==> src/rtl/uart_rx_sequencer.sv <==
// UART receiver: two-flop line synchronizer, mid-bit sampling frame FSM and a 4-deep byte FIFO.
// States: IDLE wait for falling edge | START verify start bit | DATA shift 8 bits | PARITY check | STOP check | BREAK wait for line high
module uart_rx_sequencer #(
    parameter int CLKS_PER_BIT = 5208,
    parameter bit PARITY_EN    = 1'b0,
    parameter bit PARITY_ODD   = 1'b0
) (
    input  logic       clk,
    input  logic       reset,
    input  logic       Rx,
    output logic [7:0] rx_data,
    output logic       rx_valid,
    input  logic       rx_ready,
    output logic       frame_err,
    output logic       parity_err,
    output logic       overrun,
    output logic       busy
);

    localparam logic [15:0] BIT_LEN = 16'(CLKS_PER_BIT);
    localparam logic [15:0] HALF    = 16'(CLKS_PER_BIT / 2);

    typedef enum logic [2:0] {IDLE, START, DATA, PARITY, STOP, BREAK} state_t;

    state_t      state, state_next;
    logic        sync1, rxs, rxs_prev;
    logic [15:0] cnt, cnt_next;
    logic [2:0]  bit_idx, idx_next;
    logic [7:0]  shift, shift_next;
    logic        par_bad, par_bad_next;
    logic        tick, push, frame_hit, parity_hit;

    logic [7:0]  mem [4];
    logic [1:0]  wr_ptr, rd_ptr, rd_next;
    logic [2:0]  count, count_next, kept;
    logic        pop, full, accept, ov_hit;
    logic [7:0]  head_next;

    // The counter reloads to N and samples when it reaches 1, so N cycles separate samples.
    assign tick = (cnt == 16'd1);
    assign busy = (state != IDLE);

    always_ff @(posedge clk or posedge reset) begin
        if (reset) begin
            sync1      <= 1'b1;
            rxs        <= 1'b1;
            rxs_prev   <= 1'b1;
            state      <= IDLE;
            cnt        <= '0;
            bit_idx    <= '0;
            shift      <= '0;
            par_bad    <= 1'b0;
            frame_err  <= 1'b0;
            parity_err <= 1'b0;
            overrun    <= 1'b0;
        end else begin
            sync1      <= Rx;
            rxs        <= sync1;
            rxs_prev   <= rxs;
            state      <= state_next;
            cnt        <= cnt_next;
            bit_idx    <= idx_next;
            shift      <= shift_next;
            par_bad    <= par_bad_next;
            frame_err  <= frame_hit;
            parity_err <= parity_hit;
            overrun    <= ov_hit;
        end
    end

    always_comb begin
        state_next   = state;
        cnt_next     = cnt;
        idx_next     = bit_idx;
        shift_next   = shift;
        par_bad_next = par_bad;
        push         = 1'b0;
        frame_hit    = 1'b0;
        parity_hit   = 1'b0;
        case (state)
            IDLE: begin
                if (rxs_prev && !rxs) begin
                    state_next   = START;
                    cnt_next     = HALF;
                    par_bad_next = 1'b0;
                end
            end
            START: begin
                if (!tick) begin
                    cnt_next = cnt - 16'd1;
                end else if (!rxs) begin
                    state_next = DATA;
                    cnt_next   = BIT_LEN;
                    idx_next   = 3'd0;
                end else begin
                    state_next = IDLE;
                end
            end
            DATA: begin
                if (!tick) begin
                    cnt_next = cnt - 16'd1;
                end else begin
                    shift_next = {rxs, shift[7:1]};
                    cnt_next   = BIT_LEN;
                    if (bit_idx == 3'd7) begin
                        state_next = PARITY_EN ? PARITY : STOP;
                    end else begin
                        idx_next = bit_idx + 3'd1;
                    end
                end
            end
            PARITY: begin
                if (!tick) begin
                    cnt_next = cnt - 16'd1;
                end else begin
                    par_bad_next = ((^shift) ^ rxs) != PARITY_ODD;
                    state_next   = STOP;
                    cnt_next     = BIT_LEN;
                end
            end
            STOP: begin
                if (!tick) begin
                    cnt_next = cnt - 16'd1;
                end else if (!rxs) begin
                    frame_hit  = 1'b1;
                    state_next = BREAK;
                end else begin
                    parity_hit = par_bad;
                    push       = !par_bad;
                    state_next = IDLE;
                end
            end
            BREAK: begin
                if (rxs) begin
                    state_next = IDLE;
                end
            end
            default: state_next = IDLE;
        endcase
    end

    assign rx_valid  = (count != 3'd0);
    assign pop       = rx_valid && rx_ready;
    assign full      = (count == 3'd4);
    assign accept    = push && (!full || pop);
    assign ov_hit    = push && full && !pop;
    assign rd_next   = pop ? rd_ptr + 2'd1 : rd_ptr;
    assign kept      = count - {2'b00, pop};
    assign count_next = kept + {2'b00, accept};
    // A byte written into an otherwise empty FIFO becomes the head directly.
    assign head_next = (accept && kept == 3'd0) ? shift : mem[rd_next];

    always_ff @(posedge clk) begin
        if (accept) begin
            mem[wr_ptr] <= shift;
        end
    end

    always_ff @(posedge clk or posedge reset) begin
        if (reset) begin
            wr_ptr  <= '0;
            rd_ptr  <= '0;
            count   <= '0;
            rx_data <= '0;
        end else begin
            if (accept) begin
                wr_ptr <= wr_ptr + 2'd1;
            end
            rd_ptr <= rd_next;
            count  <= count_next;
            if (count_next != 3'd0) begin
                rx_data <= head_next;
            end
        end
    end

endmodule
==> config.mk <==
export PLATFORM = ihp-sg13g2
export DESIGN_NAME = uart_rx_sequencer
export DESIGN_NICKNAME = d
export VERILOG_FILES = /design/src/rtl/uart_rx_sequencer.sv
export SDC_FILE = /design/constraint.sdc
export NUM_CORES = 1
export LEC_CHECK = 0
export ABC_AREA = 1
export BUFFER_PORTS_ARGS = -buffer_cell sg13g2_buf_2
export CORE_ASPECT_RATIO = 1.2
export CORE_MARGIN = 24
export CORE_UTILIZATION = 55
export DETAILED_ROUTE_END_ITERATION = 16
export PLACE_DENSITY = 0.76
export SLEW_MARGIN = 15
export SYNTH_ARGS = -nofsm -noshare
export SYNTH_HDL_FRONTEND = slang
export SYNTH_SLANG_ARGS = --single-unit
export TNS_END_PERCENT = 10
==> constraint.sdc <==
create_clock -name clk -period 1.65 [get_ports clk]
set_clock_uncertainty 0.15 [all_clocks]
set_input_delay 0.2475 -clock clk [delete_from_list [all_inputs] [get_ports clk]]
set_output_delay 0.2475 -clock clk [all_outputs]
set_load 0.02 [all_outputs]
* Word-level counts from Yosys, hierarchy flattened
Memories as Yosys holds them, arrays and structs flattened.
Index checks and enable logic that the tools add are counted.
** Storage, ports and cells
- Bits in read-only memories :: 0
- Bits in registers :: 52
- Logic and storage cells :: 105
- Memories kept :: 1
- Latch bits :: 0
- Bits in writable memories :: 32
** Memories
- mem :: words 4, bits a word 8, read ports 1, clocked after memory_dff 0, wr ports 1, line 33 : logic [7:0] mem [4];
** Operators by class
- Div/mod/pow operators :: 0
- Muxes and demuxes :: 37
- Eq/ne operators :: 19
- Shift-type cells :: 0
- Reduce and logical (&&, ||, !) cells :: 26
- Multipliers :: 0
- $lt $le $gt $ge :: 0
- Add/sub/neg operators :: 6
- Bitwise logic cells :: 1
** Operators with widths (count)
- 2-to-1 mux 16 bit :: 5
- case mux 16 bit (4 select lines) :: 1
- 2-to-1 mux 3 bit :: 12
- != test 2 bit, second input constant :: 10
- case mux 3 bit (6 select lines) :: 1
- equality test 16 x 1 -> 1 bit, second input constant :: 1
- subtractor 16 x 1 -> 16 bit, second input constant :: 1
- 2-to-1 mux 1 bit :: 13
- equality test 3 bit, second input constant :: 4
- nonzero test 3 bit :: 3
- 2-to-1 mux 8 bit :: 1
- parity 8 bit :: 1
- AND reduction 7 bit :: 1
- equality test 3 x 2 -> 1 bit, second input constant :: 2
- logical AND 1 bit :: 6
- logical NOT 3 bit :: 2
- case mux 3 bit (2 select lines) :: 1
- AND reduction 5 bit :: 1
- adder 2 x 1 -> 2 bit, second input constant :: 2
- logical NOT 1 bit :: 4
- 2-to-1 mux 2 bit :: 2
- AND reduction 4 bit :: 1
- nonzero test 2 bit :: 2
- nonzero test 4 bit :: 1
- other kinds (11) :: 11

* Longest topological paths before layout
Gate-level depths: netlist (run 1).
- Word-level depth :: 7
- Gate-level depth with buffers :: 13
- Depth with buffers taken out :: 12

* Worst setup path before layout (run 1)
Ideal clock, no wire load.
- Path type :: register -> register
- From :: reg count[1]
- To :: reg rx_data[0]
- Clock period less this slack :: 1.534 ns
- Cell stages (with the launch flop) :: 14
- Setup slack :: 0.116 ns
- Path buffers :: 2
- Arrival time :: 1.265 ns
- Cells stage by stage :: dfrbpq_1 > nor2_1 > nand2_1 > nand2_1 > nand2b_1 > buf_1 > nand2_1 > buf_1 > nand2_1 > nand3_1 > nand3_1 > nand2_1 > nand2_1 > nand2_1
** Between the ends
- Longest elaborated chain between the ends :: 6
** Ends and longest elaborated chain
- from (decl) :: line 35 : logic [2:0] count, count_next, kept;
- from (signal assigned) :: line 170 : count <= count_next;
- nonzero test 3 bit * :: line 142 : assign rx_valid = (count != 3'd0);
- via rx_valid :: line 12 : output logic rx_valid,
- logical AND 1 bit * :: line 143 : assign pop = rx_valid && rx_ready;
- branches (longest 4 deep; another with subtractor 3 x 1 -> 3 bit)
- to (signal assigned) :: line 172 : rx_data <= head_next;
- to (decl) :: line 11 : output logic [7:0] rx_data,
Mark *: on every way through the listed nets, which the timed path passes.
A chain may end at the register's enable or synchronous reset.

* Worst setup path after layout (run 1)
- From :: reg cnt[0]
- To :: reg rx_data[7]
** Between the ends
- Longest elaborated chain between the ends :: 6
** Ends and longest elaborated chain
- from (decl) :: line 27 : logic [15:0] cnt, cnt_next;
- from (signal assigned) :: line 61 : cnt <= cnt_next;
- equality test 16 x 1 -> 1 bit * :: line 40 : assign tick = (cnt == 16'd1);
- 2-to-1 mux 1 bit * :: line 122 : if (!tick) begin
- 2-to-1 mux 1 bit * :: line 80 : case (state)
- logical AND 1 bit * :: line 145 : assign accept = push && (!full || pop);
- adder 3 x 1 -> 3 bit / logical AND 1 bit (equally long branches) :: line 149, 151
- nonzero test 3 bit / 2-to-1 mux 8 bit (equally long branches) :: line 171, 151
Mark *: on every way between the ends. The rest lies on a longest branch, timed or not.

==> flow_summary.json, run 1 <==
{
  "taps": 0,
  "rsz0062_at_grt": "yes",
  "seq_area_frac_synth_pct": 55.1,
  "final_core_util_pct": 67.0,
  "grt_max_degree": 17,
  "finalSetupViolations": 0,
  "layout_setup_ws_ns": 0.0263,
  "p_per_area_nw_per_um2": 683,
  "grt_pass1_wl_um": 21200,
  "crit_path_end_kind": "register",
  "cpMostUsedCell": "nand2_2",
  "drt_wl_total_um": 13100,
  "numPortBuffers": 16,
  "die_y_um": 176,
  "crit_type": "reg2reg",
  "hpwl_um": 10000,
  "grt_pass1_vias": 3604,
  "worstPathCellList": "inv_2, nor2_2, nand2_2, nor2_2, nand3_1, nor2b_2, nand3_1, buf_1, nand2_2, nand2_2, nand2_2, buf_8, nand2_1, nand2_1",
  "areaGrowthSynthToFinish_pct": 18.7,
  "violations": "fanout limit",
  "status": "complete, but fails checks",
  "drive_gt1_share_pct": 14.3,
  "drtPass1Iterations": 4,
  "yosys-top-cells-area": "dfrbpq_1 55%, nand2_1 13%, o21ai_1 7.9%",
  "synth_top_area_share_pct": 55.1,
  "max_freq_ghz": 0.616,
  "max_slew.worst_pin.slew_ns": 0.262,
  "pre_cts_ws_ns": -0.0294,
  "synth_seq_cells": 84,
  "synth_cells": 495,
  "antenna_found_initial": 0,
  "ant_nets": 0,
  "start_util_pct": 56.4,
  "cellLeakagePower_nw": 313,
  "cts_tree": "done",
  "slew_headroom_pct": 89.6,
  "min_period_ns": 1.62,
  "yosysMostFrequentCell": "nand2_1",
  "synth_comb_area_leader": "simple AND/OR/NAND/NOR gates",
  "drv_fanout": 1,
  "row_count": 33,
  "synth_compound_area_share_pct": 10.5,
  "drcViolationCount": 0,
  "clock_path_buffers": 2,
  "ys.flop_type": "dfrbpq_1",
  "ys_top_cells_by_count": "129 x nand2_1, 84 x dfrbpq_1, 65 x o21ai_1, 56 x nand3_1, 51 x inv_1",
  "crit_fanout": 8,
  "ios": 17,
  "htreeDepth": 4,
  "avgViaCountPerCell": 5.87,
  "cp_slowest_cell": "dfrbpq_2",
  "antenna_cells": 0,
  "hold_viol": 0,
  "cts.sinks": 84,
  "finalCritPeriodShare_pct": 98.4,
  "reg2reg_setup_slack_ns": 0.03,
  "critPathLaunchType": "register",
  "n_fill_cell": 686,
  "num_vias": 3658,
  "cpPeakStageDelay_ns": 0.21,
  "insertion_delay_ns": 0.34,
  "die_area_um2": 27100,
  "synth-xor-area-share_pct": 2.33,
  "fp.dieW_um": 154,
  "vdd_drop_max_mv": 7.41,
  "synth_area_um2": 7460,
  "maxSlewViolCount": 0,
  "cts.clk_slew.worst_paths_ns": 0.04,
  "muxShareOfSynthArea_pct": 0,
  "gp_congestion": 0.498,
  "ys_types": 24,
  "required_ns": 1.73,
  "grt_overflow": 0,
  "synth-simple-area-share_pct": 26.6,
  "cp.arrival_ns": 1.70,
  "synth_warnings": 1,
  "yosysTopAreaCell": "dfrbpq_1",
  "wl_per_cell_um": 21.0,
  "num-nets-final": 617,
  "grt_use_total_pct": 6.77,
  "coreArea_um2": 13200,
  "min_path_type": "reg2reg",
  "numCtsBuffers": 17,
  "drt_iter0_markers": 238,
  "root_buffer": "buf_4",
  "drv_cap": 0,
  "synth_area_per_cell_um2": 15.1
}
registers in the layout (all words and copies together), names as in the netlist:
| signal | count |
|---|---|
| frame_err | 1 |
| state | 3 |
| bit_idx | 3 |
| par_bad | 1 |
| wr_ptr | 2 |
| rd_ptr | 2 |
| count | 3 |
| rxs | 1 |
| parity_err | 1 |
| rxs_prev | 1 |
| overrun | 1 |
| cnt | 16 |
| mem | 32 |
| shift | 8 |
| sync1 | 1 |
| rx_data | 8 |
cell type report:
class	instances	area, um2	area share (%)
sequential	84	4130	46.6
multi-input combinational	344	3030	34.2
timing repair buffer	83	735	8.29
clock buffer	17	392	4.42
inverter	51	279	3.15
tie	32	232	2.62
clock inverter	12	65.3	0.737
routing by layer:
| metal | wire length (um) | vias to the layer above | track usage [%] | share of wire [%] |
|---|---|---|---|---|
| Metal1 | - | 1909 | - | - |
| Metal5 | 11 | - | 0 | 0.084 |
| Metal4 | 470 | 2 | 0.151 | 3.6 |
| Metal3 | 5210 | 115 | 9.78 | 40 |
| Metal2 | 7410 | 1632 | 18.1 | 57 |
cells by family (layout without fill, tap and decap cells):
logic type             after synthesis  after routing
buffers and inverters               66            163
AO/OA/AOI/OAI                       85             85
other                                1             32
AND/OR/NAND/NOR                    247            247
flip-flops                          84             84
XOR/XNOR                            12             12
report_power, final:
part | total (W) | switching, W | internal (W)
Combinational | 0.00152 | 0.000957 | 0.000559
Clock | 0.00128 | 0.000530 | 0.000754
Sequential | 0.00326 | 0.000117 | 0.00314
worst max-delay path: cells and delay by family, from the launching register on:
family,cells,cell delay [ns]
DFF,1,0.21
and+or+nand+nor,11,0.92
buffers and inverters,3,0.24
path summary, 6_finish.rpt:
kind	start	to	cells after the start
max in group asynchronous	reset	state[0]	4
min in group asynchronous	reset	count[2]	2
worst max-delay path	cnt[0]	rx_data[7]	14
worst min register to register	sync1	rxs	0
worst max register to register	cnt[0]	rx_data[7]	14
worst min-delay path	sync1	rxs	0
stage by stage:
stage	setup TNS [ns]	power [W]	hold slack [ns]	cell area, um2	cells
2_1_floorplan	0	0.00416	0.0336	7690	526
3_3_place_gp	-0.0370	0.00457	0.0446	8120	578
3_5_place_dp	-0.250	0.00462	0.0441	8120	578
4_1_cts	0	0.00592	0.0538	8630	609
5_1_grt	-0.962	0.00638	0.0606	8860	623
6_report	0	0.00606	0.0530	8860	623
cell usage in the layout, fill, tap and decap left out, types with 2 or more instances in the layout:
cell type,n
a21oi_1,18
buf_1,50
buf_2,27
buf_8,20
dfrbpq_1,78
dfrbpq_2,6
dlygate4sd3_1,2
inv_1,62
nand2_1,114
nand2_2,19
nand2b_1,4
nand3_1,56
nand3b_1,3
nand4_1,2
nor2_1,23
nor2_2,12
nor2b_1,3
nor3_1,6
nor4_1,2
o21ai_1,65
tiehi,32
xnor2_1,11
what timing repair did:
| action | in CTS | in global routing |
|---|---|---|
| resized for setup | 5 | 33 |
| setup buffers | 0 | 14 |
| endpoints found under the setup margin | 23 | 47 |
| hold buffers | 2 | 0 |
| hold endpoints to repair | 2 | 0 |
| pin swaps | 1 | 8 |
Note: power is estimated with default switching activity, not from simulation.
==> run 2, diff against run 1 <==
Settings changed: CTS_BUF_LIST set to sg13g2_buf_4 sg13g2_buf_8 sg13g2_buf_16.
Clock period 1.65 ns to 1.7 ns, I/O delays scaled along.
==> run 2 against run 1 <==
The run still ends with fanout limit unresolved. Critical path depth down 3. Core utilization is 0.89 points higher. Flip-flop and latch count did not move. Largest cell class unchanged. Largest power group unchanged. Setup slack better by 0.064 ns. Clock power is 63% higher. Register-to-register slack improved by 0.06 ns. Power rose by 8.8%. Global-route usage fell by 0.10 points. Sequential share of layout area shrank 0.69 points. Final cell count down 2.9%. Fmax is 0.84% higher. Worst hold slack got worse by 0.022 ns.
==> flow_summary.json, run 2 (same netlist as run 1, synthesis figures left out) <==
{
  "layout_setup_ws_ns": 0.0899,
  "violations": "fanout limit",
  "root_buffer": "buf_4",
  "layout_commonest_cell": "nand2_1",
  "ant_nets": 0,
  "drtPass1Iterations": 4,
  "areaGrowthSynthToFinish_pct": 20.3,
  "cellLeakagePower_nw": 323,
  "maxSlewViolCount": 0,
  "min_period_ns": 1.61,
  "cts.sinks": 84,
  "slew_headroom_pct": 87.0,
  "numCtsBuffers": 17,
  "antenna_found_initial": 0,
  "antenna_cells": 0,
  "largest-register": "mem",
  "num-nets-final": 599,
  "drt_iter0_markers": 240,
  "crit_fanout": 5,
  "drv_fanout": 1,
  "min_path_type": "in2async",
  "insertion_delay_ns": 0.46,
  "hpwl_um": 9540,
  "pre_cts_ws_ns": -0.0000132,
  "cp_slowest_cell": "dfrbpq_1",
  "critPathLaunchType": "register",
  "htreeDepth": 4,
  "grt_overflow": 0,
  "ios": 17,
  "cts.clk_slew.worst_paths_ns": 0.04,
  "drv_cap": 0,
  "num_vias": 3572,
  "worstPathCellList": "nor2_2, nand2_2, nor2_1, nand3_1, nor2b_2, buf_2, xor2_1, a21oi_2, buf_2, nand3_1, nand2_1",
  "max_freq_ghz": 0.621,
  "max_slew.worst_pin.slew_ns": 0.325,
  "n_fill_cell": 625,
  "required_ns": 1.89,
  "crit_path_end_kind": "register",
  "gp_congestion": 0.488,
  "cts_tree": "done",
  "fp.dieW_um": 154,
  "row_count": 33,
  "grt_pass1_vias": 3512,
  "clock_path_buffers": 2,
  "rsz0062_at_grt": "yes",
  "avgViaCountPerCell": 5.90,
  "numPortBuffers": 16,
  "total_power_w": 0.00659,
  "die_y_um": 176,
  "finalCritPeriodShare_pct": 94.7,
  "die_area_um2": 27100,
  "final_cell_mix": "125 x nand2_1, 82 x dfrbpq_1, 65 x o21ai_1",
  "vdd_drop_max_mv": 12.7,
  "top_regs": "mem (32), cnt (16)",
  "start_util_pct": 56.4,
  "grt_pass1_wl_um": 20800,
  "finalSetupViolations": 0,
  "p_per_area_nw_per_um2": 734,
  "drive_gt1_share_pct": 11.6,
  "wl_per_cell_um": 21.1,
  "crit_type": "reg2reg",
  "status": "complete, but fails checks",
  "grt_max_degree": 17,
  "cp.arrival_ns": 1.80,
  "drcViolationCount": 0,
  "cp.buffers_inverters": 2,
  "grt_use_total_pct": 6.66,
  "taps": 0,
  "hold_viol": 0,
  "drt_wl_total_um": 12800,
  "largest_reg_flops": 32,
  "cp_top_family": "simple AND/OR/NAND/NOR gates",
  "coreArea_um2": 13200,
  "cpPeakStageDelay_ns": 0.22
}
[run 2: cell count changes in the layout (fill, tap and decap cells not counted), sizes merged]
cell	before	now
buf	98	80
[run 2: power breakdown]
group	total (W)	switching, W	internal [W]
Sequential	0.00317	0.000126	0.00304
Combinational	0.00134	0.000878	0.000461
Clock	0.00209	0.000629	0.00146
[run 2: area by class of cell]
cell class                 instances  area (um2)  share of cell area, %
clock buffer                      17         740                   8.24
clock inverter                    12        65.3                  0.727
inverter                          51         278                   3.09
multi-input combinational        344        2980                   33.2
sequential                        84        4120                   45.9
tie                               32         232                   2.59
timing repair buffer              65         566                   6.30
[run 2: metal layers]
metal,track usage (%),routed length [um]
Metal2,17.7,7010
Metal3,9.87,5060
Metal4,0,723
Metal5,0,0
[run 2: metrics by stage]
stage,TNS (ns),util [%],std cells,cell area [um2],hold WS (ns)
floorplan,0,-,526,7690,0.0336
global placement,0,60.6,566,8020,0.0357
detailed placement,-0.0000132,60.6,566,8020,0.0384
CTS,-0.00318,66.9,597,8860,0.0210
global route,-0.128,67.9,605,8980,0.0317
finish,0,67.9,605,8980,0.0312
[run 2: worst paths after layout]
check | startpoint | endpoint | slack [ns] | cells after the start
min reg2reg | sync1 | rxs | 0.05 | 0
max | state[0] | rx_data[1] | 0.09 | 11
min | reset | cnt[4] | 0.03 | 2
min in group clk | sync1 | rxs | 0.05 | 0
max in group asynchronous | reset | bit_idx[2] | 0.97 | 4
max reg2reg | state[0] | rx_data[1] | 0.09 | 11
[run 2: what timing repair did]
item,in CTS,in global routing
gates resized for setup,1,22
setup endpoints to repair,7,45
hold buffers,2,0
pin swaps,1,2
setup buffers,0,8
hold endpoints to repair,2,0
[run 2: worst register-to-register path: stages, from the launching register on]
cell and delay, ns:
dfrbpq_1 0.22, nor2_2 0.12, nand2_2 0.09, nor2_1 0.07
nand3_1 0.12, nor2b_2 0.13, buf_2 0.12, xor2_1 0.08
a21oi_2 0.14, buf_2 0.13, nand3_1 0.08, nand2_1 0.06
==> run 3, diff against run 2 <==
Settings changed: MAX_ROUTING_LAYER set to Metal4.
==> run 3 against run 2 <==
The run still ends with fanout limit unresolved. Critical path type unchanged. First-iteration DRC count rose by 7.1%. Flip-flop and latch count did not move. Core utilization fell by 0.096 points. Sequential power barely moved. Largest cell class unchanged. Fmax rose by 0.33%. Sequential share of layout area rose by 0.085 points. Final cell count rose by 0.17%. Clock-buffer cell count did not move. Setup slack improved by 0.0054 ns. Via count rose by 1.4%.
==> flow_summary.json, run 3 (same netlist as run 1, synthesis figures left out) <==
{
  "p_sw_share_pct": 24.8,
  "place_area_um2": 8020,
  "areaGrowthSynthToFinish_pct": 20.1,
  "drcViolationCount": 0,
  "num_vias": 3622,
  "start_util_pct": 56.4,
  "top_regs": "mem (32), cnt (16)",
  "die_area_um2": 27100,
  "rr_startpoint": "state[1]",
  "grt_max_degree": 17,
  "grt_use_total_pct": 9.28,
  "largest_reg_flops": 32,
  "grt_pass1_vias": 3530,
  "root_buffer": "buf_4",
  "drt_wl_total_um": 12800,
  "final_cell_mix": "125 x nand2_1, 81 x dfrbpq_1, 65 x o21ai_1",
  "min_period_ns": 1.60,
  "seq_power_share_pct": 48.2,
  "required_ns": 1.89,
  "fp.dieW_um": 154,
  "numPortBuffers": 16,
  "violations": "fanout limit",
  "die_y_um": 176,
  "layout_setup_ws_ns": 0.0952,
  "cellLeakagePower_nw": 323,
  "p_sw_w": 0.00163,
  "grt_pass1_wl_um": 20900,
  "max_freq_ghz": 0.623,
  "total_power_w": 0.00658,
  "antenna_cells": 0,
  "finalCritPeriodShare_pct": 94.4,
  "drtPass1Iterations": 6,
  "grt_overflow": 0,
  "clock_path_buffers": 2,
  "cts_tree": "done",
  "ios": 17,
  "pre_cts_ws_ns": -0.0000132,
  "finalSetupViolations": 0,
  "drt_iter0_markers": 257,
  "coreArea_um2": 13200,
  "drive_gt1_share_pct": 10.7,
  "internal_power_w": 0.00495,
  "ant_nets": 0,
  "rsz0062_at_grt": "yes",
  "wl_per_cell_um": 21.1,
  "reg2reg_setup_slack_ns": 0.1,
  "drv_fanout": 1,
  "cp.arrival_ns": 1.79,
  "crit_fanout": 6,
  "layout_commonest_cell": "nand2_1",
  "comb_power_share_pct": 20.1,
  "taps": 0,
  "maxSlewViolCount": 0,
  "hold_slack_ns": 0.0287,
  "vdd_drop_max_mv": 12.3,
  "avgViaCountPerCell": 5.98,
  "p_per_area_nw_per_um2": 734,
  "row_count": 33,
  "rr_worst_depth": 10,
  "htreeDepth": 4,
  "max_slew.worst_pin.slew_ns": 0.329,
  "min_path_type": "in2async",
  "crit_path_end_kind": "register",
  "numCtsBuffers": 17,
  "insertion_delay_ns": 0.46,
  "crit_type": "reg2reg",
  "r2r_end": "rx_data[1]",
  "drv_cap": 0,
  "largest-register": "mem",
  "critPathLaunchType": "register",
  "gp_congestion": 0.603,
  "num-nets-final": 600,
  "hold_viol": 0,
  "clkPwrFrac_pct": 31.8,
  "fin_area_um2": 8970,
  "cts.clk_slew.worst_paths_ns": 0.04,
  "antenna_found_initial": 0,
  "cts.sinks": 84,
  "slew_headroom_pct": 86.9,
  "status": "complete, but fails checks",
  "hpwl_um": 9540
}
run 3: cell count changes in the layout (fill, tap and decap cells not counted), sizes merged:
cell	change
buf	+1
run 3: worst max-delay path by stage:
| stage | from | end | slack (ns) | cells past startpoint |
|---|---|---|---|---|
| floorplan | count[1] | rx_data[0] | 0.17 | 13 |
| global placement | state[0] | rx_data[0] | 0.09 | 10 |
| detailed placement | state[0] | rx_data[1] | -0.00001 | 10 |
| CTS | state[0] | rx_data[1] | -0.003 | 10 |
| global route | count[2] | rx_data[3] | -0.02 | 11 |
| finish | state[1] | rx_data[1] | 0.1 | 10 |
run 3: critical path: stages, from the launching register on:
cell      delay (ns)
dfrbpq_2        0.21
nor2_2          0.12
nand2_2         0.09
nor2_1          0.07
nand3_1         0.12
nor2b_2         0.13
nand3_1         0.19
a21oi_2         0.14
buf_2           0.12
nand3_1         0.08
nand2_1         0.06
run 3: power by group through the flow:
stage	Combinational [W]	Sequential, W	Clock (W)
after floorplan	0.000862	0.00318	0
after global placement	0.00122	0.00317	0
after detailed placement	0.00125	0.00319	0
after CTS	0.00127	0.00316	0.00212
after global routing	0.00149	0.00319	0.00220
final	0.00132	0.00317	0.00209
run 3: metrics by stage:
stage / cells / setup TNS (ns) / util (%)
after CTS: 597 / -0.00318 / 66.9
final: 606 / 0 / 67.8
after global placement: 566 / 0 / 60.6
after global routing: 606 / -0.102 / 67.8
after detailed placement: 566 / -0.0000132 / 60.6
after floorplan: 526 / 0 / -
run 3: cell type report:
class	count	area (um2)
Sequential cell	84	4120
Timing Repair Buffer	66	561
Clock buffer	17	740
Multi-Input combinational cell	344	2970
Fill cell	625	4270
Tie cell	32	232
Clock inverter	12	65.3
Inverter	51	278
run 3: what timing repair did:
| action | in CTS | in global routing |
|---|---|---|
| gates cloned | 0 | 0 |
| setup buffers | 0 | 9 |
| hold buffers | 2 | 0 |
| hold endpoints to repair | 2 | 0 |
| gates resized for setup | 1 | 17 |
| pin swaps | 1 | 5 |
| setup endpoints to repair | 7 | 48 |
run 3: routing by layer:
metal / global-route usage [%] / vias to the layer above / routed length, um
Metal2: 17.9 / 1643 / 6990
Metal1: - / 1853 / -
Metal4: 0 / 0 / 697
Metal5: - / - / 0
Metal3: 9.81 / 126 / 5110
